[src/rtl/framing_pkg.sv]
// Shared framing constants: arbiter state codes, payload limit, overhead, EOF.
package framing_pkg;

    localparam logic [1:0] ST_IDLE   = 2'd0;
    localparam logic [1:0] ST_STREAM = 2'd1;
    localparam logic [1:0] ST_COMMIT = 2'd2;

    localparam int MAX_PAYLOAD_DEF = 58;
    localparam int FRAME_OVERHEAD  = 5;

    localparam logic [7:0] EOF_CHAR = 8'h7e;

endpackage

[src/rtl/rr_arbiter.sv]
// Combinational round-robin pick: first set req at or above rr_ptr, wrapping.
module rr_arbiter #(
    parameter int NREQ = 4,
    parameter int PW   = (NREQ > 1) ? $clog2(NREQ) : 1
) (
    input  logic [NREQ-1:0] req,
    input  logic [PW-1:0]   rr_ptr,
    output logic [NREQ-1:0] win,
    output logic [PW-1:0]   win_idx
);

    logic          found;
    logic [PW-1:0] j;

    always_comb begin
        win     = '0;
        win_idx = '0;
        found   = 1'b0;
        j       = '0;
        for (int k = 0; k < NREQ; k++) begin
            j = PW'((int'(rr_ptr) + k) % NREQ);
            if (!found && req[j]) begin
                win[j]  = 1'b1;
                win_idx = j;
                found   = 1'b1;
            end
        end
    end

endmodule

[src/rtl/send_arbiter.sv]
// Round-robin message arbiter feeding the framing ring and length fifo.
// Optional grant watchdog: define SEND_ARBITER_WATCHDOG_EN.
module send_arbiter
    import framing_pkg::*;
#(
    parameter int NREQ        = 4,
    parameter int LEN_BITS    = 8,
    parameter int MAX_PAYLOAD = MAX_PAYLOAD_DEF,
    parameter int WD_CYCLES   = 4096
) (
    input  logic                clk,
    input  logic                rst_n,
    input  logic [NREQ-1:0]     req,
    output logic [NREQ-1:0]     grant,
    input  logic [NREQ*8-1:0]   req_data,
    input  logic [NREQ-1:0]     req_wr_en,
    output logic [NREQ-1:0]     req_ready,
    input  logic [NREQ-1:0]     req_end,
    output logic [7:0]          send_ring_data,
    output logic                send_ring_wr_en,
    input  logic                send_ring_full,
    output logic [LEN_BITS-1:0] send_fifo_data,
    output logic                send_fifo_wr_en,
    input  logic                send_fifo_full,
    output logic                error,
    input  logic                clr
);

    localparam int PW = (NREQ > 1) ? $clog2(NREQ) : 1;

    logic [1:0]          state;
    logic [LEN_BITS-1:0] count;
    logic [PW-1:0]       rr_ptr;
    logic [PW-1:0]       gidx;
    logic [NREQ-1:0]     win;
    logic [PW-1:0]       win_idx;

    logic streaming, committing;
    logic g_wr, g_end, room, open;
    logic accept, overflow, fifo_go, wd_fire;

    rr_arbiter #(.NREQ(NREQ), .PW(PW)) u_rr (
        .req     (req),
        .rr_ptr  (rr_ptr),
        .win     (win),
        .win_idx (win_idx)
    );

    assign streaming  = (state == ST_STREAM);
    assign committing = (state == ST_COMMIT);
    assign g_wr       = |(grant & req_wr_en);
    assign g_end      = |(grant & req_end);
    assign room       = (count < LEN_BITS'(MAX_PAYLOAD));

    // An end strobe wins over a same-cycle byte, so the lane is not ready then.
    assign open      = streaming & !send_ring_full & !g_end;
    assign req_ready = (open & room) ? grant : '0;
    assign accept    = open & room & g_wr;
    assign overflow  = open & !room & g_wr;

    always_comb begin
        send_ring_data = '0;
        for (int i = 0; i < NREQ; i++) begin
            if (grant[i]) send_ring_data = req_data[i*8 +: 8];
        end
    end

    assign send_ring_wr_en = accept;
    assign fifo_go         = committing & !send_fifo_full;
    assign send_fifo_wr_en = fifo_go;
    assign send_fifo_data  = committing ? count : '0;

`ifdef SEND_ARBITER_WATCHDOG_EN
    localparam int WW = $clog2(WD_CYCLES + 1);

    logic [WW-1:0] wd;

    always_ff @(posedge clk or negedge rst_n) begin
        if (!rst_n) begin
            wd <= '0;
        end else if (!streaming || accept || send_ring_full) begin
            wd <= '0;
        end else begin
            wd <= wd + 1'b1;
        end
    end

    assign wd_fire = streaming & !accept & !send_ring_full & !g_end &
                     (wd == WW'(WD_CYCLES - 1));
`else
    assign wd_fire = (WD_CYCLES < 0);
`endif

    always_ff @(posedge clk or negedge rst_n) begin
        if (!rst_n) begin
            state  <= ST_IDLE;
            grant  <= '0;
            gidx   <= '0;
            count  <= '0;
            rr_ptr <= '0;
            error  <= 1'b0;
        end else begin
            if (overflow || wd_fire) begin
                error <= 1'b1;
            end else if (clr) begin
                error <= 1'b0;
            end
            case (state)
                ST_IDLE: begin
                    if (|req) begin
                        grant <= win;
                        gidx  <= win_idx;
                        count <= '0;
                        state <= ST_STREAM;
                    end
                end
                ST_STREAM: begin
                    if (accept) count <= count + 1'b1;
                    if (g_end || wd_fire) state <= ST_COMMIT;
                end
                ST_COMMIT: begin
                    if (fifo_go) begin
                        grant  <= '0;
                        rr_ptr <= (gidx == PW'(NREQ - 1)) ? '0 : gidx + 1'b1;
                        state  <= ST_IDLE;
                    end
                end
                default: state <= ST_IDLE;
            endcase
        end
    end

endmodule

[config.mk]
export PLATFORM = asap7
export DESIGN_NAME = send_arbiter
export DESIGN_NICKNAME = d
export VERILOG_FILES = /design/src/rtl/framing_pkg.sv /design/src/rtl/rr_arbiter.sv /design/src/rtl/send_arbiter.sv
export SDC_FILE = /design/constraint.sdc
export NUM_CORES = 1
export LEC_CHECK = 0
export BUFFER_PORTS_ARGS = -buffer_cell BUFx2_ASAP7_75t_R
export CAP_MARGIN = 5
export CORE_MARGIN = 1.5
export CORE_UTILIZATION = 31
export CORNER = WC
export DETAILED_ROUTE_END_ITERATION = 16
export SETUP_SLACK_MARGIN = 15.0
export SYNTH_ARGS = -nofsm -noshare
export SYNTH_HDL_FRONTEND = slang
export SYNTH_HIERARCHICAL = 1
export SYNTH_MINIMUM_KEEP_SIZE = 0
export SYNTH_SLANG_ARGS = --single-unit
[constraint.sdc]
# times in ps, capacitances in fF
create_clock -name clk -period 370 [get_ports clk]
set_input_delay 55.5 -clock clk [delete_from_list [all_inputs] [get_ports clk]]
set_output_delay 55.5 -clock clk [all_outputs]
set_load 2 [all_outputs]
# Word level (Yosys, flattened, before mapping)
# Index checks and enable logic that the tools add are counted.
[classes]
addsub = 5
mul = 0
div_mod_pow = 0
order_cmp = 9
n_eq_ne = 7
shift = 0
n_mux = 46
bitwise = 12
reduce_logical = 26
[op_table]
columns = ["op", "n"]
rows = [
  ["$mux 8", 7],
  ["$mux 4", 7],
  ["$mux 2", 8],
  ["$pmux 8 s2", 1],
  ["$mux 1", 13],
  ["$lt 2x3->1 const B", 4],
  ["$or 4x4->4", 3],
  ["$reduce_or 4->1", 3],
  ["$reduce_and 3->1", 3],
  ["$add 8x1->8 const B", 1],
  ["$and 4x4->4", 2],
  ["$bmux 1 s2", 4],
  ["$demux 1 s2", 4],
  ["$ge 2x1->1 const B", 4],
  ["$lt 8x6->1 const B", 1],
  ["$pmux 4 s2", 1],
  ["$and 1x1->1", 7],
  ["$logic_and 1x1->1", 7],
  ["$logic_not 1->1", 7],
  ["$ne 2x2->1 const B", 3],
  ["$pmux 2 s3", 1],
  ["$reduce_bool 2->1", 3],
  ["$add 2x1->2 const B", 2],
  ["$add 2x2->2 const B", 2],
  ["other kinds (5)", 7],
]
[word_totals]
reg_bits = 19
latch_bits = 0
ramBits = 0
mem_bits_ro = 0
inputBits = 49
n_memories = 0

# Logic depth before layout (Yosys ltp)
[logic_depth]
word_depth = 14
mapped_depth = 8
mapped_depth_nobuf = 6

# By module
# Netlist, hierarchy kept.
[modules_own_cells]
columns = ["mod", "n_inst", "cells_each", "area_per_inst_um2", "seq_area_each_um2"]
rows = [
  ["send_arbiter", 1, 148, 19.756, 7.203],
  ["rr_arbiter", 1, 32, 3.003, 0.000],
]

# Worst setup path after synthesis
# OpenSTA, ideal clock, no wires.
[synth_timing]
kind = "flip-flop to flip-flop"
startpoint = "register grant[3]"
endpoint = "register count[1]"
setup_ps = 39.2
t_arrival_ps = 377.7
required_time_ps = 330.8
slack_ps = -46.9
stages_incl_launch_ff = 7
n_path_buf = 1
cell_sequence = "DFFASRHQNx1 > INVx1 > AO22x2 > OR4x1 > BUFx6f > OA33x2 > OAI21x1"
[synth_via]
elab_chain_len = 8
elab_cells_between_ends = 10
[synth_rtl]
columns = ["item", "line", "source"]
rows = [
  ["start: declaration", "send_arbiter.sv:14", "output logic [NREQ-1:0] grant,"],
  ["start signal: assignment", "send_arbiter.sv:111", "grant <= win;"],
  ["$and 4x4->4", "send_arbiter.sv:52", "assign g_end = |(grant & req_end);"],
  ["$reduce_or 4->1", "send_arbiter.sv:52", ""],
  ["$logic_not 1->1", "send_arbiter.sv:56", "assign open = streaming & !send_ring_full & !g_end;"],
  ["$and 1x1->1", "send_arbiter.sv:56", ""],
  ["$and 1x1->1", "send_arbiter.sv:58", "assign accept = open & room & g_wr;"],
  ["$and 1x1->1 *", "send_arbiter.sv:58", ""],
  ["$ne 2x2->1 (no line) *", "--", ""],
  ["$reduce_and 3->1 (no line) *", "--", ""],
  ["end signal: assignment", "send_arbiter.sv:118", "if (accept) count <= count + 1'b1;"],
  ["end: declaration", "send_arbiter.sv:32", "logic [LEN_BITS-1:0] count;"],
]
# Mark *: on every way between the ends. The rest lies on a longest branch, timed or not.
# A chain may end at the register's enable or synchronous reset.

# Final worst setup path
[layout_timing]
startpoint = "register grant[1]"
endpoint = "output port send_ring_data[7]"
[layout_via]
elab_chain_len = 3
[layout_rtl]
columns = ["item", "line", "source"]
rows = [
  ["$mux 8 (3 in a row)", "send_arbiter.sv:64", "if (grant[i]) send_ring_data = req_data[i*8 +: 8];"],
  ["end: declaration", "send_arbiter.sv:19", "output logic [7:0] send_ring_data,"],
]
# No other way between the ends.

==> results.sh <==
export IMPL_critPathArrivalTime_ps=419
export IMPL_hold_viol=0
export IMPL_ys_async_sr_fraction_pct=100
export IMPL_end_kind="primary output"
export IMPL_dp_hpwl_um=530
export IMPL_die_area_um2=134
export IMPL_seqCellArea_um2=7.20
export IMPL_worstPathMaxFanout=8
export IMPL_drt_iter0_markers=28
export IMPL_clk_latency_ps=68
export IMPL_status="finished, violations left"
export IMPL_num_nets_final=365
export IMPL_hold_path_class="input port to register"
export IMPL_final_setup_viol_count=32
export IMPL_grt_ovfl_total=0
export IMPL_synth_most_common_cell="AO21x1"
export IMPL_violations="setup timing"
export IMPL_antenna_left=0
export IMPL_yosys_warnings=33
export IMPL_cts_tree="built"
export IMPL_stdcell_area_um2=35.6
export IMPL_grt_usage_pct=5.94
export IMPL_placed_area_um2=32.3
export IMPL_min_period_over_period_pct=128
export IMPL_maxCapViolCount=0
export IMPL_wl_per_cell_um=1.77
export IMPL_grt_pass1_wl_um=1060
export IMPL_syn2layout_area_growth_pct=56.5
export IMPL_crit_type="register to primary output"
export IMPL_fp_row_count=31
export IMPL_rsz0062_at_grt="true"
export IMPL_netlist_area_um2=22.8
export IMPL_ys_top_cells_by_area="DFFASRHQNx1 32%, AO21x1 9.2%, NOR2x1 6.1%"
export IMPL_route_detailed_drc=0
export IMPL_fillers=441
export IMPL_layout_min_cycle_time_ps=475
export IMPL_via_per_inst=6.00
export IMPL_cts_made_buffers=3
export IMPL_vias=2262
export IMPL_drt_pre_antenna_iters=4
export IMPL_cpMostUsedCell="BUFx3"
export IMPL_drt_wl_total_um=669
export IMPL_tightest_slew_ps=133
export IMPL_crit_path_max_incr_delay_ps=99
export IMPL_numPortBuffers=75
export IMPL_holdWs_ps=11.3
export IMPL_h_tree_depth=1
export IMPL_syn_area_per_cell_um2=0.126
export IMPL_yosys_top_cells_count="24 x AO21x1, 19 x DFFASRHQNx1, 19 x INVx1, 16 x NOR2x1, 10 x OA211x2"
export IMPL_gp_congestion=0.505
export IMPL_crit_chain="INVx1 > BUFx3 > BUFx6f > AO221x1 > OA211x2 > AO21x1 > BUFx3"
export IMPL_drive_gt1_share_pct=53.0
export IMPL_power_density_nw_per_um2=2290
export IMPL_die_h_um=11.6
export IMPL_clkTransAtPathRegs_ps=53
export IMPL_slew_headroom_pct=58.3
export IMPL_netlist_instances=180
export IMPL_required_ps=315
export IMPL_grt_pass1_vias=2209
export IMPL_synth_top_area_share_pct=31.6
export IMPL_cts_sinks=19
export IMPL_finClkSkew_ps=5.86
export IMPL_cts_root_buf="BUFx2"
export IMPL_multi_input_area_um2=13.5
export IMPL_yosysSeqAreaShare_pct=31.6
export IMPL_drv_slew=0
export IMPL_clock_path_buffers=2
export IMPL_synth_flop_cell="DFFASRHQNx1"
export IMPL_start_kind="register"
export IMPL_n_antenna_cell=0
export IMPL_p_leak_nw=550
export IMPL_synth_seq_cells=19
export IMPL_ir_drop_v=0.000756
export IMPL_fin_ws_ps=-105
export IMPL_ioPinCount=76
export IMPL_initial_core_util_pct=31.9
export IMPL_yosysTopAreaCell="DFFASRHQNx1"
export IMPL_chipWidth_um=11.6
export IMPL_cp_slowest_cell="DFFASRHQNx1"
export IMPL_synth_distinct_cells=33
export IMPL_finalPower_w=0.0000814
export IMPL_grt_max_degree=20
export IMPL_clock_fmax_ghz=2.11
export IMPL_coreArea_um2=71.4
-- cells by family (layout without fill, tap and decap cells) --
family | Yosys count | in the layout | synth area share [%]
buf+inv | 35 | 152 | 10.4
xor+xnor | 2 | 2 | 1.41
other cells | 1 | 19 | 0.192
compound gates | 67 | 67 | 33.9
flops | 19 | 19 | 31.6
simple gates | 56 | 56 | 22.5
-- final timing paths --
path,startpoint,end,slack [ps],depth (start not counted)
worst max-delay path,grant[1],send_ring_data[7],-105,7
worst min-delay path,send_fifo_full,state[1],11,2
max in group asynchronous,rst_n,grant[2],315,2
min in group asynchronous,rst_n,count[6],18,2
worst min register to register,count[5],count[5],102,2
worst max register to register,grant[1],count[2],-61,9
-- cell usage in the layout, fill, tap and decap left out, types with 2 or more instances in the layout --
cell type	instances
AO32x1	2
BUFx2	83
OA211x2	10
AO221x1	9
AOI211x1	2
INVx1	16
INVx3	4
TIEHIx1	19
OAI21x1	5
OAI22x1	2
DFFASRHQNx1	19
AOI21x1	3
OA21x2	3
BUFx3	29
AO22x2	2
AND3x1	8
OR2x2	6
OR4x1	3
OR3x1	6
BUFx4f	3
NAND2x1	8
NOR2x1	16
AO22x1	3
AND2x2	2
INVx2	3
XOR2x2	2
AO21x1	24
BUFx6f	11
-- layout make-up --
class,instances,area share (%)
repair buffers,124,29.7
clock buffers,4,1.19
multi-input cells,125,37.9
well taps,62,5.08
flip-flops and latches,19,20.2
tie cells,19,2.33
inverters,24,3.52
-- routing by layer --
| metal | routed length, um | GRT usage [%] | up-vias |
|---|---|---|---|
| M4 | 66 | 1.92 | 30 |
| M2 | 282 | 13.9 | 1193 |
| M7 | 0 | 0 | - |
| M1 | - | - | 892 |
| M6 | 0 | 0 | 0 |
| M3 | 285 | 11.2 | 147 |
| M5 | 34 | 2.04 | 0 |
-- where the power goes --
part           switching, W  internal, W  total [W]
sequential     0.0000000655    0.0000336  0.0000337
combinational    0.00000783   0.00000898  0.0000173
clock             0.0000150    0.0000154  0.0000304
-- critical path: cells and delay by family, from the launching register on --
kind,cells,cell delay (ps)
AOI/OAI and AO/OA,3,134
buffers and inverters,4,116
DFF,1,99
-- flip-flops by register name, summed over array words and instances (netlist names) --
name and flops:
count 8, grant 4, gidx 2, rr_ptr 2, state 2, error 1
-- what timing repair did --
item                       CTS  global route
resized for setup           50            24
hold buffers                 1             0
setup buffers               13             8
pin swaps                   14             8
hold endpoints to repair    19             0
setup endpoints to repair   31            43
-- metrics by stage --
step                utilization (%)  std cells  setup slack, ps  TNS, ps
global route                   49.9        377             -121    -2135
global placement               45.3        357            -27.7     -421
detailed placement             45.3        357            -36.5     -490
finish                         49.9        377             -105    -1707
CTS                            49.2        375             -106    -1717
floorplan                         -        198            -46.3     -256
Note: power is estimated with default switching activity, not from simulation.
